<file path="src/rtl/pipe_pkg.sv">
// Shared constants and FSM encoding for the ID->EX pipeline register.
package pipe_pkg;

  localparam int DATA_W_DEF    = 32;
  localparam int ADDR_W_DEF    = 32;
  localparam int REGADDR_W_DEF = 5;
  localparam int ALUOP_W_DEF   = 8;
  localparam int ALUSEL_W_DEF  = 3;

  localparam logic [ALUOP_W_DEF-1:0]   EX_NOP     = 8'b0000_0000;
  localparam logic [ALUSEL_W_DEF-1:0]  EX_RES_NOP = 3'b000;
  localparam logic [REGADDR_W_DEF-1:0] NOPRegAddr = 5'b00000;
  localparam logic [DATA_W_DEF-1:0]    ZeroWord   = 32'h0000_0000;

  typedef enum logic {
    NORMAL    = 1'b0,
    KILL_PEND = 1'b1
  } pipe_state_e;

endpackage

</file>
<file path="src/rtl/id_ex_lane.sv">
// One lane of the ID->EX register: load, bubble or hold its payload.
module id_ex_lane
  import pipe_pkg::*;
#(
  parameter int DATA_W    = DATA_W_DEF,
  parameter int ADDR_W    = ADDR_W_DEF,
  parameter int REGADDR_W = REGADDR_W_DEF,
  parameter int ALUOP_W   = ALUOP_W_DEF,
  parameter int ALUSEL_W  = ALUSEL_W_DEF
) (
  input  logic                 clk,
  input  logic                 rst,
  input  logic                 load,
  input  logic                 bubble,
  input  logic                 id_valid,
  input  logic [ALUOP_W-1:0]   id_aluop,
  input  logic [ALUSEL_W-1:0]  id_alusel,
  input  logic [DATA_W-1:0]    id_reg1,
  input  logic [DATA_W-1:0]    id_reg2,
  input  logic [REGADDR_W-1:0] id_wd,
  input  logic                 id_wreg,
  input  logic [ADDR_W-1:0]    id_pc,
  input  logic [ADDR_W-1:0]    offset_i,
  output logic                 ex_valid,
  output logic [ALUOP_W-1:0]   ex_aluop,
  output logic [ALUSEL_W-1:0]  ex_alusel,
  output logic [DATA_W-1:0]    ex_reg1,
  output logic [DATA_W-1:0]    ex_reg2,
  output logic [REGADDR_W-1:0] ex_wd,
  output logic                 ex_wreg,
  output logic [ADDR_W-1:0]    ex_pc,
  output logic [ADDR_W-1:0]    offset_o
);

  // An invalid slot loads as a bubble so stale fields never reach EX.
  logic clear;
  assign clear = bubble || (load && !id_valid);

  always_ff @(posedge clk or negedge rst) begin
    if (!rst) begin
      ex_valid  <= 1'b0;
      ex_aluop  <= ALUOP_W'(EX_NOP);
      ex_alusel <= ALUSEL_W'(EX_RES_NOP);
      ex_reg1   <= DATA_W'(ZeroWord);
      ex_reg2   <= DATA_W'(ZeroWord);
      ex_wd     <= REGADDR_W'(NOPRegAddr);
      ex_wreg   <= 1'b0;
      ex_pc     <= ADDR_W'(ZeroWord);
      offset_o  <= ADDR_W'(ZeroWord);
    end else if (clear) begin
      ex_valid  <= 1'b0;
      ex_aluop  <= ALUOP_W'(EX_NOP);
      ex_alusel <= ALUSEL_W'(EX_RES_NOP);
      ex_reg1   <= DATA_W'(ZeroWord);
      ex_reg2   <= DATA_W'(ZeroWord);
      ex_wd     <= REGADDR_W'(NOPRegAddr);
      ex_wreg   <= 1'b0;
      ex_pc     <= ADDR_W'(ZeroWord);
      offset_o  <= ADDR_W'(ZeroWord);
    end else if (load) begin
      ex_valid  <= 1'b1;
      ex_aluop  <= id_aluop;
      ex_alusel <= id_alusel;
      ex_reg1   <= id_reg1;
      ex_reg2   <= id_reg2;
      ex_wd     <= id_wd;
      ex_wreg   <= id_wreg;
      ex_pc     <= id_pc;
      offset_o  <= offset_i;
    end
  end

endmodule

</file>
<file path="src/rtl/id_ex_pipe.sv">
// Multi-lane ID->EX register with deferred-kill FSM and saturating hold counter.
// Optional PIPE_STATS_EN adds bubble_cnt_o / flush_cnt_o event counters.
//   state     | meaning
//   NORMAL    | adv loads ID payload
//   KILL_PEND | flush hit while ID stalled; next adv is squashed
module id_ex_pipe
  import pipe_pkg::*;
#(
  parameter int LANES      = 1,
  parameter int DATA_W     = DATA_W_DEF,
  parameter int ADDR_W     = ADDR_W_DEF,
  parameter int REGADDR_W  = REGADDR_W_DEF,
  parameter int ALUOP_W    = ALUOP_W_DEF,
  parameter int ALUSEL_W   = ALUSEL_W_DEF,
  parameter int STALL_W    = 6,
  parameter int STAGE      = 2,
  parameter int HOLD_CNT_W = 4
) (
  input  logic                       clk,
  input  logic                       rst,
  input  logic [LANES-1:0]           id_valid,
  input  logic [LANES*ALUOP_W-1:0]   id_aluop,
  input  logic [LANES*ALUSEL_W-1:0]  id_alusel,
  input  logic [LANES*DATA_W-1:0]    id_reg1,
  input  logic [LANES*DATA_W-1:0]    id_reg2,
  input  logic [LANES*REGADDR_W-1:0] id_wd,
  input  logic [LANES-1:0]           id_wreg,
  input  logic [LANES*ADDR_W-1:0]    id_pc,
  input  logic [LANES*ADDR_W-1:0]    offset_i,
  input  logic                       flush_i,
  input  logic [STALL_W-1:0]         stall_state,
  output logic [LANES-1:0]           ex_valid,
  output logic [LANES*ALUOP_W-1:0]   ex_aluop,
  output logic [LANES*ALUSEL_W-1:0]  ex_alusel,
  output logic [LANES*DATA_W-1:0]    ex_reg1,
  output logic [LANES*DATA_W-1:0]    ex_reg2,
  output logic [LANES*REGADDR_W-1:0] ex_wd,
  output logic [LANES-1:0]           ex_wreg,
  output logic [LANES*ADDR_W-1:0]    ex_pc,
  output logic [LANES*ADDR_W-1:0]    offset_o,
`ifdef PIPE_STATS_EN
  output logic [31:0]                bubble_cnt_o,
  output logic [31:0]                flush_cnt_o,
`endif
  output logic                       kill_pending_o,
  output logic [HOLD_CNT_W-1:0]      hold_cnt_o
);

  localparam logic [HOLD_CNT_W-1:0] HOLD_MAX = '1;

  pipe_state_e               state_q, state_d;
  logic [HOLD_CNT_W-1:0]     hold_cnt_q, hold_cnt_d;
  logic                      adv, bub, lane_load, lane_bubble;

  assign adv = !stall_state[STAGE];
  assign bub = stall_state[STAGE] && !stall_state[STAGE+1];

  always_comb begin
    state_d     = state_q;
    lane_load   = 1'b0;
    lane_bubble = 1'b0;
    hold_cnt_d  = '0;
    if (flush_i) begin
      lane_bubble = 1'b1;
      state_d     = stall_state[STAGE] ? KILL_PEND : NORMAL;
    end else if (adv) begin
      if (state_q == KILL_PEND) begin
        lane_bubble = 1'b1;
        state_d     = NORMAL;
      end else begin
        lane_load = 1'b1;
      end
    end else if (bub) begin
      lane_bubble = 1'b1;
    end else begin
      hold_cnt_d = (hold_cnt_q == HOLD_MAX) ? hold_cnt_q : hold_cnt_q + 1'b1;
    end
  end

  always_ff @(posedge clk or negedge rst) begin
    if (!rst) begin
      state_q    <= NORMAL;
      hold_cnt_q <= '0;
    end else begin
      state_q    <= state_d;
      hold_cnt_q <= hold_cnt_d;
    end
  end

  assign kill_pending_o = (state_q == KILL_PEND);
  assign hold_cnt_o     = hold_cnt_q;

  for (genvar l = 0; l < LANES; l++) begin : g_lane
    id_ex_lane #(
      .DATA_W(DATA_W), .ADDR_W(ADDR_W), .REGADDR_W(REGADDR_W),
      .ALUOP_W(ALUOP_W), .ALUSEL_W(ALUSEL_W)
    ) u_lane (
      .clk      (clk),
      .rst      (rst),
      .load     (lane_load),
      .bubble   (lane_bubble),
      .id_valid (id_valid[l]),
      .id_aluop (id_aluop[l*ALUOP_W +: ALUOP_W]),
      .id_alusel(id_alusel[l*ALUSEL_W +: ALUSEL_W]),
      .id_reg1  (id_reg1[l*DATA_W +: DATA_W]),
      .id_reg2  (id_reg2[l*DATA_W +: DATA_W]),
      .id_wd    (id_wd[l*REGADDR_W +: REGADDR_W]),
      .id_wreg  (id_wreg[l]),
      .id_pc    (id_pc[l*ADDR_W +: ADDR_W]),
      .offset_i (offset_i[l*ADDR_W +: ADDR_W]),
      .ex_valid (ex_valid[l]),
      .ex_aluop (ex_aluop[l*ALUOP_W +: ALUOP_W]),
      .ex_alusel(ex_alusel[l*ALUSEL_W +: ALUSEL_W]),
      .ex_reg1  (ex_reg1[l*DATA_W +: DATA_W]),
      .ex_reg2  (ex_reg2[l*DATA_W +: DATA_W]),
      .ex_wd    (ex_wd[l*REGADDR_W +: REGADDR_W]),
      .ex_wreg  (ex_wreg[l]),
      .ex_pc    (ex_pc[l*ADDR_W +: ADDR_W]),
      .offset_o (offset_o[l*ADDR_W +: ADDR_W])
    );
  end

`ifdef PIPE_STATS_EN
  // Counts bubbles from bub and from the deferred-kill squash, not flush bubbles.
  logic stat_bub;
  assign stat_bub = !flush_i && (bub || (adv && state_q == KILL_PEND));

  always_ff @(posedge clk or negedge rst) begin
    if (!rst) begin
      bubble_cnt_o <= '0;
      flush_cnt_o  <= '0;
    end else begin
      if (stat_bub) bubble_cnt_o <= bubble_cnt_o + 32'd1;
      if (flush_i)  flush_cnt_o  <= flush_cnt_o + 32'd1;
    end
  end
`endif

endmodule

</file>
<file path="config.mk">
export PLATFORM = asap7
export DESIGN_NAME = id_ex_pipe
export DESIGN_NICKNAME = d
export VERILOG_FILES = /design/src/rtl/pipe_pkg.sv /design/src/rtl/id_ex_lane.sv /design/src/rtl/id_ex_pipe.sv
export SDC_FILE = /design/constraint.sdc
export NUM_CORES = 1
export LEC_CHECK = 0
export BUFFER_PORTS_ARGS = -buffer_cell BUFx2_ASAP7_75t_R
export CAP_MARGIN = 20
export CORE_MARGIN = 1.5
export CORE_UTILIZATION = 45
export CORNER = BC
export DETAILED_ROUTE_END_ITERATION = 7
export GPL_ROUTABILITY_DRIVEN = 1
export PLACE_DENSITY = 0.8
export SYNTH_ARGS = -nofsm -noshare
export SYNTH_HDL_FRONTEND = slang
export SYNTH_HIERARCHICAL = 1
export SYNTH_MINIMUM_KEEP_SIZE = 0
export SYNTH_SLANG_ARGS = --single-unit
</file>
<file path="constraint.sdc">
# times in ps, capacitances in fF
create_clock -name clk -period 260 [get_ports clk]
set_input_delay 13 -clock clk [delete_from_list [all_inputs] [get_ports clk]]
set_output_delay 13 -clock clk [all_outputs]
set_load 3 [all_outputs]
</file>
-- After elaboration in Yosys (flattened, before gate mapping)
Cells that the tools add are included.
- word-level logic and storage cells: 53
- flip-flop bits (word level): 151
- input port bits: 155
- output and inout bits: 151
- $add $sub $neg: 1
- multiplexer cells: 32
- equality and inequality tests: 3
- reductions and logical operators: 6
- operators with widths (cell ; count):
    two-way mux 32 bit ; 8
    two-way mux 4 bit ; 4
    two-way mux 8 bit ; 2
    two-way mux 1 bit ; 14
    two-way mux 5 bit ; 2
    two-way mux 3 bit ; 2
    adder 4 x 1 -> 4 bit (second input constant) ; 1
    equality test 4 bit (second input constant) ; 1
    != test 4 bit (second input constant) ; 1
    logical AND 1 bit ; 2
    zero test 1 bit ; 2
    != test 2 bit (second input constant) ; 1
    nonzero test 2 bit ; 1
    logical OR 1 bit ; 1

-- Depth between registers and ports, before layout
Gate-level depths: netlist of run 1.
- depth after elaboration: 7
- gate-level depth with buffers: 7
- depth with buffers taken out: 5

-- Hierarchy
Netlist of run 1, hierarchy kept.
- modules (own cells, without submodules) (module ; times used ; area each (µm²) ; sequential area each (µm²) ; cells each):
    id_ex_lane ; 1 ; 108.738 ; 55.346 ; 796
    id_ex_pipe ; 1 ; 3.776 ; 1.895 ; 28

-- Worst setup path before layout of run 1
No wires, ideal clock.
- path type: register to register
- from: register state_q (netlist: kill_pending_o)
- to: register g_lane[0].u_lane.ex_reg1[0]
- data arrival time: 157.4 ps
- library setup time: 14.7 ps
- period minus slack after synthesis: 172.1 ps
- slack: 87.9 ps
- buffers on the path: 2
- stages on the path, launching flop included: 7
- data required time: 245.3 ps
- cells stage by stage: DFFASRHQNx1 AND3x1 NOR2x1 INVx1 BUFx2 BUFx2 OA21x2
- word-level cells in the longest chain between the ends: 6
- elaborated cells between the ends (all ways): 10
- classes of those cells: mux (7); reduce/logical (3)
- ends and longest elaborated chain (item ; RTL line ; source):
    start: declaration ; id_ex_pipe.sv:51 ; pipe_state_e state_q, state_d;
    start signal: assignment ; id_ex_pipe.sv:85 ; state_q <= state_d;
    two-way mux 1 bit (*) ; id_ex_pipe.sv:67 ; if (state_q == KILL_PEND) begin
    two-way mux 1 bit (*) ; id_ex_pipe.sv:66 ; end else if (adv) begin
    two-way mux 1 bit (*) ; id_ex_pipe.sv:63 ; if (flush_i) begin
    via lane_load ; id_ex_pipe.sv:53 ; logic adv, bub, lane_load, lane_bubble;
    logical AND 1 bit ; id_ex_lane.sv:37 ; assign clear = bubble || (load && !id_valid);
    logical OR 1 bit ; id_ex_lane.sv:37 ;
    two-way mux 32 bit / nonzero test 2 bit (equally long branches) ; - ;
    end signal: assignment ; id_ex_lane.sv:44 ; ex_reg1 <= DATA_W'(ZeroWord);
    end signal: assignment ; id_ex_lane.sv:54 ; ex_reg1 <= DATA_W'(ZeroWord);
    end signal: assignment ; id_ex_lane.sv:64 ; ex_reg1 <= id_reg1;
    end: declaration ; id_ex_lane.sv:27 ; output logic [DATA_W-1:0] ex_reg1,
Mark *: on every way through the listed nets, which the timed path passes. The rest lies on a longest branch.
A chain may end at the register's enable or synchronous reset.

-- Worst setup path in the final report of run 1
- from: register state_q (netlist: kill_pending_o)
- to: register g_lane[0].u_lane.ex_pc[24]
- word-level cells in the longest chain between the ends: 6
- elaborated cells between the ends (all ways): 10
- classes of those cells: mux (7); reduce/logical (3)
- ends and longest elaborated chain (item ; RTL line ; source):
    two-way mux 1 bit (*) ; id_ex_pipe.sv:67 ;
    two-way mux 1 bit (*) ; id_ex_pipe.sv:66 ;
    two-way mux 1 bit (*) ; id_ex_pipe.sv:63 ;
    via lane_load ; id_ex_pipe.sv:53 ;
    logical AND 1 bit ; id_ex_lane.sv:37 ;
    logical OR 1 bit ; id_ex_lane.sv:37 ;
    two-way mux 32 bit / nonzero test 2 bit (equally long branches) ; - ;
    end signal: assignment ; id_ex_lane.sv:48 ; ex_pc <= ADDR_W'(ZeroWord);
    end signal: assignment ; id_ex_lane.sv:58 ; ex_pc <= ADDR_W'(ZeroWord);
    end signal: assignment ; id_ex_lane.sv:68 ; ex_pc <= id_pc;
    end: declaration ; id_ex_lane.sv:31 ; output logic [ADDR_W-1:0] ex_pc,
Marked as above.

==> results of run 1 <==
## path summary, 6_finish.rpt
check / start / to / slack, ps / cells after the start
setup / recovery: kill_pending_o / g_lane[0].u_lane/ex_pc[24] / 36 / 5
hold / removal: stall_state[3] / hold_cnt_o[1] / 2 / 4
setup reg to reg: kill_pending_o / g_lane[0].u_lane/ex_pc[24] / 36 / 5
hold reg to reg: g_lane[0].u_lane/ex_pc[13] / g_lane[0].u_lane/ex_pc[13] / 56 / 2
max in group asynchronous: rst / g_lane[0].u_lane/ex_reg2[19] / 210 / 5
min in group asynchronous: rst / g_lane[0].u_lane/offset_o[22] / 2 / 5
## per-layer routing
metal / track usage (%) / part of all wire, % / vias to the layer above
M1: - / - / 4149
M2: 22.0 / 31 / 5901
M3: 20.3 / 49 / 1101
M4: 5.61 / 15 / 172
M5: 3.71 / 4.5 / 0
M6: 0 / 0 / 0
M7: 0 / 0 / -
## tightest hold or removal path, cell delays in order
cell and delay (ps):
BUFx2 10, BUFx2 13, AND3x1 15, OA211x2 24
## timing repair
| item | in CTS | in global routing |
|---|---|---|
| endpoints found under the hold margin | 191 | 59 |
| hold buffers | 277 | 168 |
| setup buffers | 0 | 0 |
| gates resized for setup | 0 | 0 |
## through the flow
stage               utilization [%]  worst slack, ps  area [um2]  hold slack (ps)  std cells
floorplan                         -             87.9         119            -3.90        973
global placement               56.7             72.9         140             19.7       1342
detailed placement             56.7             69.6         140             19.9       1342
CTS                            67.0             56.8         165            -25.6       1651
global route                   71.9             35.9         178           -0.397       1819
finish                         71.9             36.0         178             1.91       1819
## cell type report
class	count	area, um2	area share [%]
repair buffers	762	56.3	31.7
clock buffers	20	3.69	2.08
tie cells	151	6.60	3.72
clock inverters	12	1.56	0.878
inverters	155	6.84	3.85
flip-flops and latches	151	57.2	32.2
well taps	116	3.38	1.90
multi-input cells	452	42.0	23.7
## synthesized netlist by cell type
master | instances | area share [%]
AND2x2 | 1 | 0.078
AND3x1 | 147 | 11
AOI21x1 | 2 | 0.21
BUFx12f | 1 | 0.23
BUFx2 | 26 | 1.7
BUFx3 | 15 | 1.2
BUFx4f | 7 | 0.73
BUFx6f | 15 | 1.9
DFFASRHQNx1 | 151 | 51
INVx1 | 154 | 6.0
INVx4 | 1 | 0.078
NOR2x1 | 148 | 12
OA211x2 | 2 | 0.21
OA21x2 | 147 | 13
OAI21x1 | 1 | 0.10
OR3x1 | 2 | 0.16
OR3x4 | 1 | 0.12
OR4x1 | 1 | 0.091
TIEHIx1 | 2 | 0.078
## flip-flops by register name, summed over array words and instances (netlist names)
| name | count |
|---|---|
| g_lane.u_lane/ex_pc | 32 |
| g_lane.u_lane/ex_reg2 | 32 |
| g_lane.u_lane/ex_reg1 | 32 |
| g_lane.u_lane/ex_alusel | 3 |
| g_lane.u_lane/offset_o | 32 |
| kill_pending_o | 1 |
| g_lane.u_lane/ex_wreg | 1 |
| g_lane.u_lane/ex_valid | 1 |
| g_lane.u_lane/ex_aluop | 8 |
| hold_cnt_o | 4 |
| g_lane.u_lane/ex_wd | 5 |
## power breakdown
part	switching, mW	internal (mW)	total [mW]
combinational	0.192	0.181	0.373
sequential	0.00999	0.501	0.511
clock	0.384	0.421	0.805
total	0.586	1.10	1.69
## cells by family (layout without fill, tap and decap cells)
family | Yosys count | count (layout)
and+or+nand+nor | 300 | 300
buffers and inverters | 219 | 949
AOI/OAI and AO/OA | 152 | 152
DFF | 151 | 151
other | 2 | 151
==> run_results.csv, run 1 <==
group,metric,value,unit
final_layout,antennaDiodeCount,0,
place,numPortBuffers,301,
routing,via_per_inst,6.22,
global_routing,groute.usage.overall,10.5,%
final_layout,syn_to_final_growth,57.8,%
cts,cts-root-buf,"BUFx4",
min_path,hold_path_class,"in -> reg",
routing,m2Wirelength,1.09,mm
floorplanning,die_h,18.8,um
global_routing,grt_first_pass_wirelength,4.90,mm
routing,drtIter0Drc,224,
timing,worst_pin_slew,140,ps
final_layout,fill_cells,1018,
critical_path,worst_path_max_delay_cell,"DFFASRHQNx1",
timing,period_share,86.2,%
critical_path,slowest_delay,45,ps
synth,synth_comb_area_leader,"simple AND/OR/NAND/NOR gates",
cts,clkLatencyLatePin,62,ps
synth,ys_seq_elements,151,
routing,drtPass1Iterations,4,
routing,m4_length,552,um
place,place.gp.congestion,0.559,
timing,slew_headroom,56.3,%
floorplanning,dieArea,354,um2
floorplanning,rows,58,
synth,yosysSeqAreaShare,50.9,%
cts,path_clk_slew,13,ps
synth,synth_fa_ha_area_share,0,%
cts,cts_buffers,17,
timing,finalSetupViolCount,0,
pwr,p_leak,93.6,nW
job,max_cap_violations,0,
critical_path,cp_max_fo,70,
global_routing,grt_max_degree,72,
place,dpl.hpwl,2.05,mm
status,status,"finished clean",
cts,clk_path_buf_depth,2,
cts,clock-sinks,151,
pwr,ir_worst_vdd,4.67,mV
global_routing,grt_pass1_vias,9640,
synth,yosys_warnings,33,
timing,finalHoldViolCount,0,
floorplanning,fp.dieW,18.8,um
synth,syn_inst,824,
synth,synth-xor-area-share,0,%
critical_path,path_buf_inv,2,
timing,rsz0062_at_grt,"no",
synth,synth_compound_area_share,13.9,%
synth,synth.avg_cell_area,0.137,um2
final_layout,nets,1845,
timing,slew_violations,0,
final_layout,drive_gt1_share,55.7,%
floorplanning,coreArea,247,um2
routing,drc_errors,0,
routing,wirelength,3.57,mm
critical_path,required,307,ps
critical_path,cp_cell_sequence,"AND3x4 -> BUFx6f -> AND3x1 -> BUFx2 -> OA21x2",
timing,fmax,4460,MHz
pwr,power_density,9510,nW/um2
routing,vias,11323,
floorplanning,io_pins,306,
routing,wl_m3,1.77,mm
global_routing,grt-ovfl-total,0,
final_layout,layout_common_cells,"BUFx2, INVx1, DFFASRHQNx1, TIEHIx1, NOR2x1",
synth,ys_types,19,
timing,fin_crit,224,ps
synth,synthSimpleGateAreaFrac,23.4,%
critical_path,cp.arrival,271,ps
critical_path,critPathTopFamily,"simple AND/OR/NAND/NOR gates",
pwr,finalPower,1.69,mW
critical_path,crit_type,"reg -> reg",
critical_path,critPathCaptureType,"flip-flop",
timing,setup-tns-final,0,ps
cts,cts_tree,"done",
floorplanning,start_util,45.6,%
critical_path,worst_setup_path_start_kind,"flip-flop",
timing,skew,3.91,ps
synth,netlist_area,113,um2
routing,ant_nets,0,
final_layout,final_common_cell,"BUFx2",
cts,cts_max_level,4,
routing,routedWlPerCell,1.96,um
No activity file was read; power rests on OpenSTA's default activity.
==> run 2, diff against run 1 <==
==> constraint.sdc (replaced) <==
# times in ps, capacitances in fF
create_clock -name clk -period 280 [get_ports clk]
set_input_delay 14 -clock clk [delete_from_list [all_inputs] [get_ports clk]]
set_output_delay 14 -clock clk [all_outputs]
set_load 3 [all_outputs]
==> run 2 against run 1 <==
Against the previous run: register-to-register slack better by 5 ps; die area unchanged; combinational power fell by 7.2%; flip-flop and latch count unchanged; critical path type unchanged; critical endpoint is now g_lane[0].u_lane/ex_pc[4]; largest cell class unchanged; design area shrank 0.89%; clock-buffer cell count down 1; hold slack better by 0.47 ps.
==> run_results.csv, run 2 (synthesis gave the netlist of run 1 again) <==
group,metric,value,unit
final_layout,syn_to_final_growth,56.4,%
cts,clk_path_buf_depth,2,
routing,drtIter0Drc,428,
timing,finalSetupViolCount,0,
cts,cts-root-buf,"BUFx4",
routing,vias,11140,
global_routing,grt-ovfl-total,0,
timing,finalHoldViolCount,0,
global_routing,grt_pass1_vias,9546,
floorplanning,dieArea,354,um2
routing,drtPass1Iterations,4,
global_routing,groute.usage.overall,10.8,%
floorplanning,start_util,45.6,%
place,place_ws,66.9,ps
timing,skew,4.25,ps
routing,via_per_inst,6.19,
timing,whs,2.38,ps
floorplanning,fp.dieW,18.8,um
critical_path,cp_max_fo,75,
timing,slew_violations,0,
cts,cts_resized,0,
pwr,power_density,8800,nW/um2
place,place.gp.congestion,0.555,
timing,setup-tns-final,0,ps
timing,rsz0062_at_grt,"no",
cts,clock-sinks,151,
final_layout,final_common_cell,"BUFx2",
routing,drc_errors,0,
routing,m4_length,525,um
global_routing,grt_first_pass_wirelength,5.02,mm
cts,path_clk_slew,13,ps
floorplanning,io_pins,306,
final_layout,nets,1829,
floorplanning,die_h,18.8,um
global_routing,grt_max_degree,76,
final_layout,drive_gt1_share,55.2,%
cts,clkLatencyLatePin,62,ps
routing,wl_m3,1.79,mm
timing,slew_headroom,56.0,%
timing,fmax,4180,MHz
routing,ant_nets,0,
routing,topRoutingLayerUsed,"M5",
pwr,p_leak,92.4,nW
cts,cts_buffers,17,
min_path,hold_path_class,"in -> reg",
routing,m2Wirelength,1.13,mm
job,max_cap_violations,0,
critical_path,cp.arrival,287,ps
routing,routedWlPerCell,2.00,um
status,status,"finished clean",
timing,period_share,85.4,%
critical_path,required,327,ps
cts,cts_max_level,4,
cts,cts_tree,"done",
floorplanning,coreArea,247,um2
place,dpl.hpwl,2.10,mm
final_layout,layout_common_cells,"BUFx2, INVx1, DFFASRHQNx1, TIEHIx1, NOR2x1",
timing,setup_ws,40.9,ps
critical_path,critPathCaptureType,"flip-flop",
routing,wirelength,3.60,mm
timing,fin_crit,239,ps
timing,worst_pin_slew,141,ps
critical_path,crit_type,"reg -> reg",
floorplanning,rows,58,
critical_path,worst_setup_path_start_kind,"flip-flop",
final_layout,antennaDiodeCount,0,
pwr,ir_worst_vdd,3.75,mV
final_layout,fill_cells,1025,
place,numPortBuffers,301,
[run 2: cell count changes in the layout (fill, tap and decap cells not counted)]
| cell | delta |
|---|---|
| BUFx2 | -22 |
| BUFx12 | +1 |
| CKINVDCx6p67 | -1 |
| INVx3 | +2 |
| INVx4 | -3 |
| BUFx8 | -1 |
| BUFx3 | +5 |
[run 2: path summary, 6_finish.rpt]
path / cells after the start / slack [ps] / endpoint / from
max in group asynchronous: 5 / 223 / g_lane[0].u_lane/offset_o[2] / rst
setup reg to reg: 5 / 41 / g_lane[0].u_lane/ex_pc[4] / kill_pending_o
hold reg to reg: 1 / 54 / hold_cnt_o[3] / hold_cnt_o[3]
hold / removal: 5 / 2 / g_lane[0].u_lane/ex_reg2[21] / id_reg2[21]
min in group asynchronous: 5 / 7 / g_lane[0].u_lane/ex_aluop[5] / rst
setup / recovery: 5 / 41 / g_lane[0].u_lane/ex_pc[4] / kill_pending_o
[run 2: metrics by stage]
stage	instance area, um2	util [%]	instances	power [mW]
2_1_floorplan	119	-	973	0.640
3_3_place_gp	140	56.8	1347	0.713
3_5_place_dp	140	56.8	1347	0.714
4_1_cts	165	66.9	1653	1.51
5_1_grt	176	71.3	1800	1.59
6_report	176	71.3	1800	1.55
[run 2: critical path: stages (launching register included)]
cell and delay, ps:
DFFASRHQNx1 45, AND3x4 37, BUFx6f 37, AND3x1 34
BUFx2 14, OA21x2 15
[run 2: what timing repair did]
item                                   4_1_cts  5_1_grt
endpoints found under the hold margin      186       60
hold buffers                               277      147
setup buffers                                0        0
[run 2: layout make-up]
| cell class | count | area [um2] | area share (%) |
|---|---|---|---|
| timing repair buffer | 746 | 55.2 | 31.3 |
| clock inverter | 10 | 1.09 | 0.621 |
| inverter | 155 | 6.84 | 3.89 |
| sequential | 151 | 57.2 | 32.5 |
| multi-input combinational | 452 | 42.0 | 23.9 |
| tap | 116 | 3.38 | 1.92 |
| clock buffer | 19 | 3.67 | 2.09 |
| tie | 151 | 6.60 | 3.75 |
[run 2: power breakdown]
part | internal (mW) | switching, mW | total, mW
sequential | 0.466 | 0.00946 | 0.475
clock | 0.388 | 0.339 | 0.727
combinational | 0.168 | 0.178 | 0.346
[run 2: layer usage]
| layer | GRT usage [%] | vias to the layer above |
|---|---|---|
| M3 | 21.1 | 1023 |
| M1 | - | 4114 |
| M5 | 3.54 | 0 |
| M4 | 5.20 | 185 |
| M6 | 0 | 0 |
| M2 | 23.3 | 5818 |
| M7 | 0 | - |
==> run 3, diff against run 2 <==
--- a/config.mk
+++ b/config.mk
@@ -12,7 +12,7 @@
 export CORNER = BC
 export DETAILED_ROUTE_END_ITERATION = 7
 export GPL_ROUTABILITY_DRIVEN = 1
-export PLACE_DENSITY = 0.8
+export PLACE_DENSITY = 0.83
 export SYNTH_ARGS = -nofsm -noshare
 export SYNTH_HDL_FRONTEND = slang
 export SYNTH_HIERARCHICAL = 1
==> constraint.sdc (replaced) <==
# times in ps, capacitances in fF
create_clock -name clk -period 210 [get_ports clk]
set_input_delay 10.5 -clock clk [delete_from_list [all_inputs] [get_ports clk]]
set_output_delay 10.5 -clock clk [all_outputs]
set_load 3 [all_outputs]
==> run 3 against run 2 <==
Against the previous run: cell count is 2.3% higher; clock skew is 0.72 ps lower; clock-buffer cell count is 1 higher; die area stayed put; combinational power is 39% higher; hold slack better by 1.4 ps; core utilization is 1.4 points higher; highest routed layer is now M7; sequential share of layout area is 0.65 points lower.
==> run_results.csv, run 3 (synthesis gave the netlist of run 1 again) <==
group,metric,value,unit
status,status,"finished clean",
critical_path,cp_max_fo,26,
timing,whs,3.80,ps
floorplanning,coreArea,247,um2
cts,cts-root-buf,"BUFx4",
timing,slew_violations,0,
timing,finalSetupViolCount,0,
critical_path,cp.arrival,254,ps
place,place_inst,1357,
critical_path,r2r_end,"g_lane[0].u_lane/ex_reg2[14]",
routing,drtPass1Iterations,4,
routing,drtIter0Drc,288,
place,placed_cell_area,142,um2
pwr,combPwrFrac,22.8,%
floorplanning,rows,58,
cts,cts_tree,"done",
routing,vias,11322,
final_layout,antennaDiodeCount,0,
routing,drc_errors,0,
cts,postCtsSetupRepairBufs,0,
cts,clkLatencyLatePin,61,ps
timing,fmax,4840,MHz
timing,finalHoldViolCount,0,
timing,worst_pin_slew,103,ps
pwr,finalPower,2.12,mW
cts,cts_max_level,4,
final_layout,final_common_cell,"BUFx2",
final_layout,nets,1867,
cts,cts_buffers,17,
place,place.gp.congestion,0.561,
final_layout,final_core_util,72.7,%
final_layout,fill_cells,958,
cts,path_clk_slew,15,ps
final_layout,layout_common_cells,"BUFx2, INVx1, DFFASRHQNx1, TIEHIx1, NOR2x1",
timing,fin_crit,207,ps
final_layout,instances_no_fill,1841,
critical_path,critPathCaptureType,"flip-flop",
global_routing,grt_first_pass_wirelength,5.15,mm
timing,slew_headroom,67.8,%
routing,ant_nets,0,
cts,cts_resized,0,
pwr,netSwitchingFraction,34.8,%
floorplanning,die_h,18.8,um
global_routing,grt_pass1_vias,9860,
pwr,internal_power,1.38,mW
floorplanning,fp.dieW,18.8,um
floorplanning,dieArea,354,um2
cts,clk_path_buf_depth,2,
floorplanning,io_pins,306,
routing,routedWlPerCell,2.05,um
final_layout,syn_to_final_growth,59.6,%
timing,setup-tns-final,0,ps
global_routing,grt_max_degree,61,
pwr,power.net_switching,0.738,mW
floorplanning,start_util,45.6,%
critical_path,crit_type,"reg -> reg",
pwr,power_density,11800,nW/um2
min_path,hold_path_class,"in -> async",
final_layout,stdcell_area,180,um2
final_layout,drive_gt1_share,56.2,%
global_routing,grt-ovfl-total,0,
place,place_ws,19.4,ps
global_routing,groute.usage.overall,11.1,%
critical_path,worst_r2r_path_depth,6,
routing,wirelength,3.78,mm
pwr,clockPowerShare,47.3,%
critical_path,worst_setup_path_start_kind,"flip-flop",
place,numPortBuffers,301,
cts,clock-sinks,151,
timing,setup_ws,3.45,ps
timing,period_share,98.4,%
critical_path,r2r_slack,3,ps
place,dpl.hpwl,2.14,mm
pwr,p_leak,95.1,nW
critical_path,required,257,ps
pwr,ir_worst_vdd,5.79,mV
pwr,seq_power_share,29.9,%
timing,skew,3.53,ps
routing,via_per_inst,6.15,
critical_path,r2r-start,"kill_pending_o",
job,max_cap_violations,0,
[run 3: cell type report]
class / count / area, um2 / share of cell area, %
tie: 151 / 6.60 / 3.68
clock buffer: 20 / 3.69 / 2.05
multi-input combinational: 452 / 42.0 / 23.4
sequential: 151 / 57.2 / 31.9
inverter: 155 / 6.84 / 3.81
timing repair buffer: 784 / 58.5 / 32.6
tap: 116 / 3.38 / 1.88
clock inverter: 12 / 1.34 / 0.747
[run 3: worst max-delay path by stage]
stage | startpoint | endpoint | slack [ps] | cells past startpoint
after detailed placement | kill_pending_o | g_lane[0].u_lane/ex_pc[4] | 19 | 5
after global routing | kill_pending_o | g_lane[0].u_lane/ex_reg2[14] | -2 | 6
after CTS | kill_pending_o | g_lane[0].u_lane/ex_reg2[25] | 6 | 7
after floorplan | kill_pending_o | g_lane[0].u_lane/ex_reg1[0] | 38 | 6
after global placement | kill_pending_o | g_lane[0].u_lane/ex_pc[11] | 20 | 5
final | kill_pending_o | g_lane[0].u_lane/ex_reg2[14] | 3 | 6
[run 3: worst max-delay path, cell delays in order (launching register included)]
cell	delay (ps)
DFFASRHQNx1	46
AND3x4	31
BUFx6f	24
BUFx6f	27
AND3x1	22
BUFx2	13
OA21x2	15
[run 3: layer usage]
layer  routed length, um  vias to the layer above  track usage (%)
M3                  1960                     1098             22.3
M1                     -                     4193                -
M7                     1                        -                0
M4                   522                      197             5.18
M5                   186                        2             3.79
M6                     0                        2                0
M2                  1110                     5830             23.0
[run 3: power groups by stage]
stage               Combinational, mW  Clock [mW]  Sequential, mW
detailed placement              0.312           0           0.648
global route                    0.501        1.03           0.633
finish                          0.482        1.00           0.634
global placement                0.311           0           0.648
floorplan                       0.207           0           0.646
CTS                             0.405        1.01           0.633
[run 3: what timing repair did]
action                                  4_1_cts  5_1_grt
hold endpoints to repair                    301       57
hold buffers                                281      172
endpoints found under the setup margin        0        1
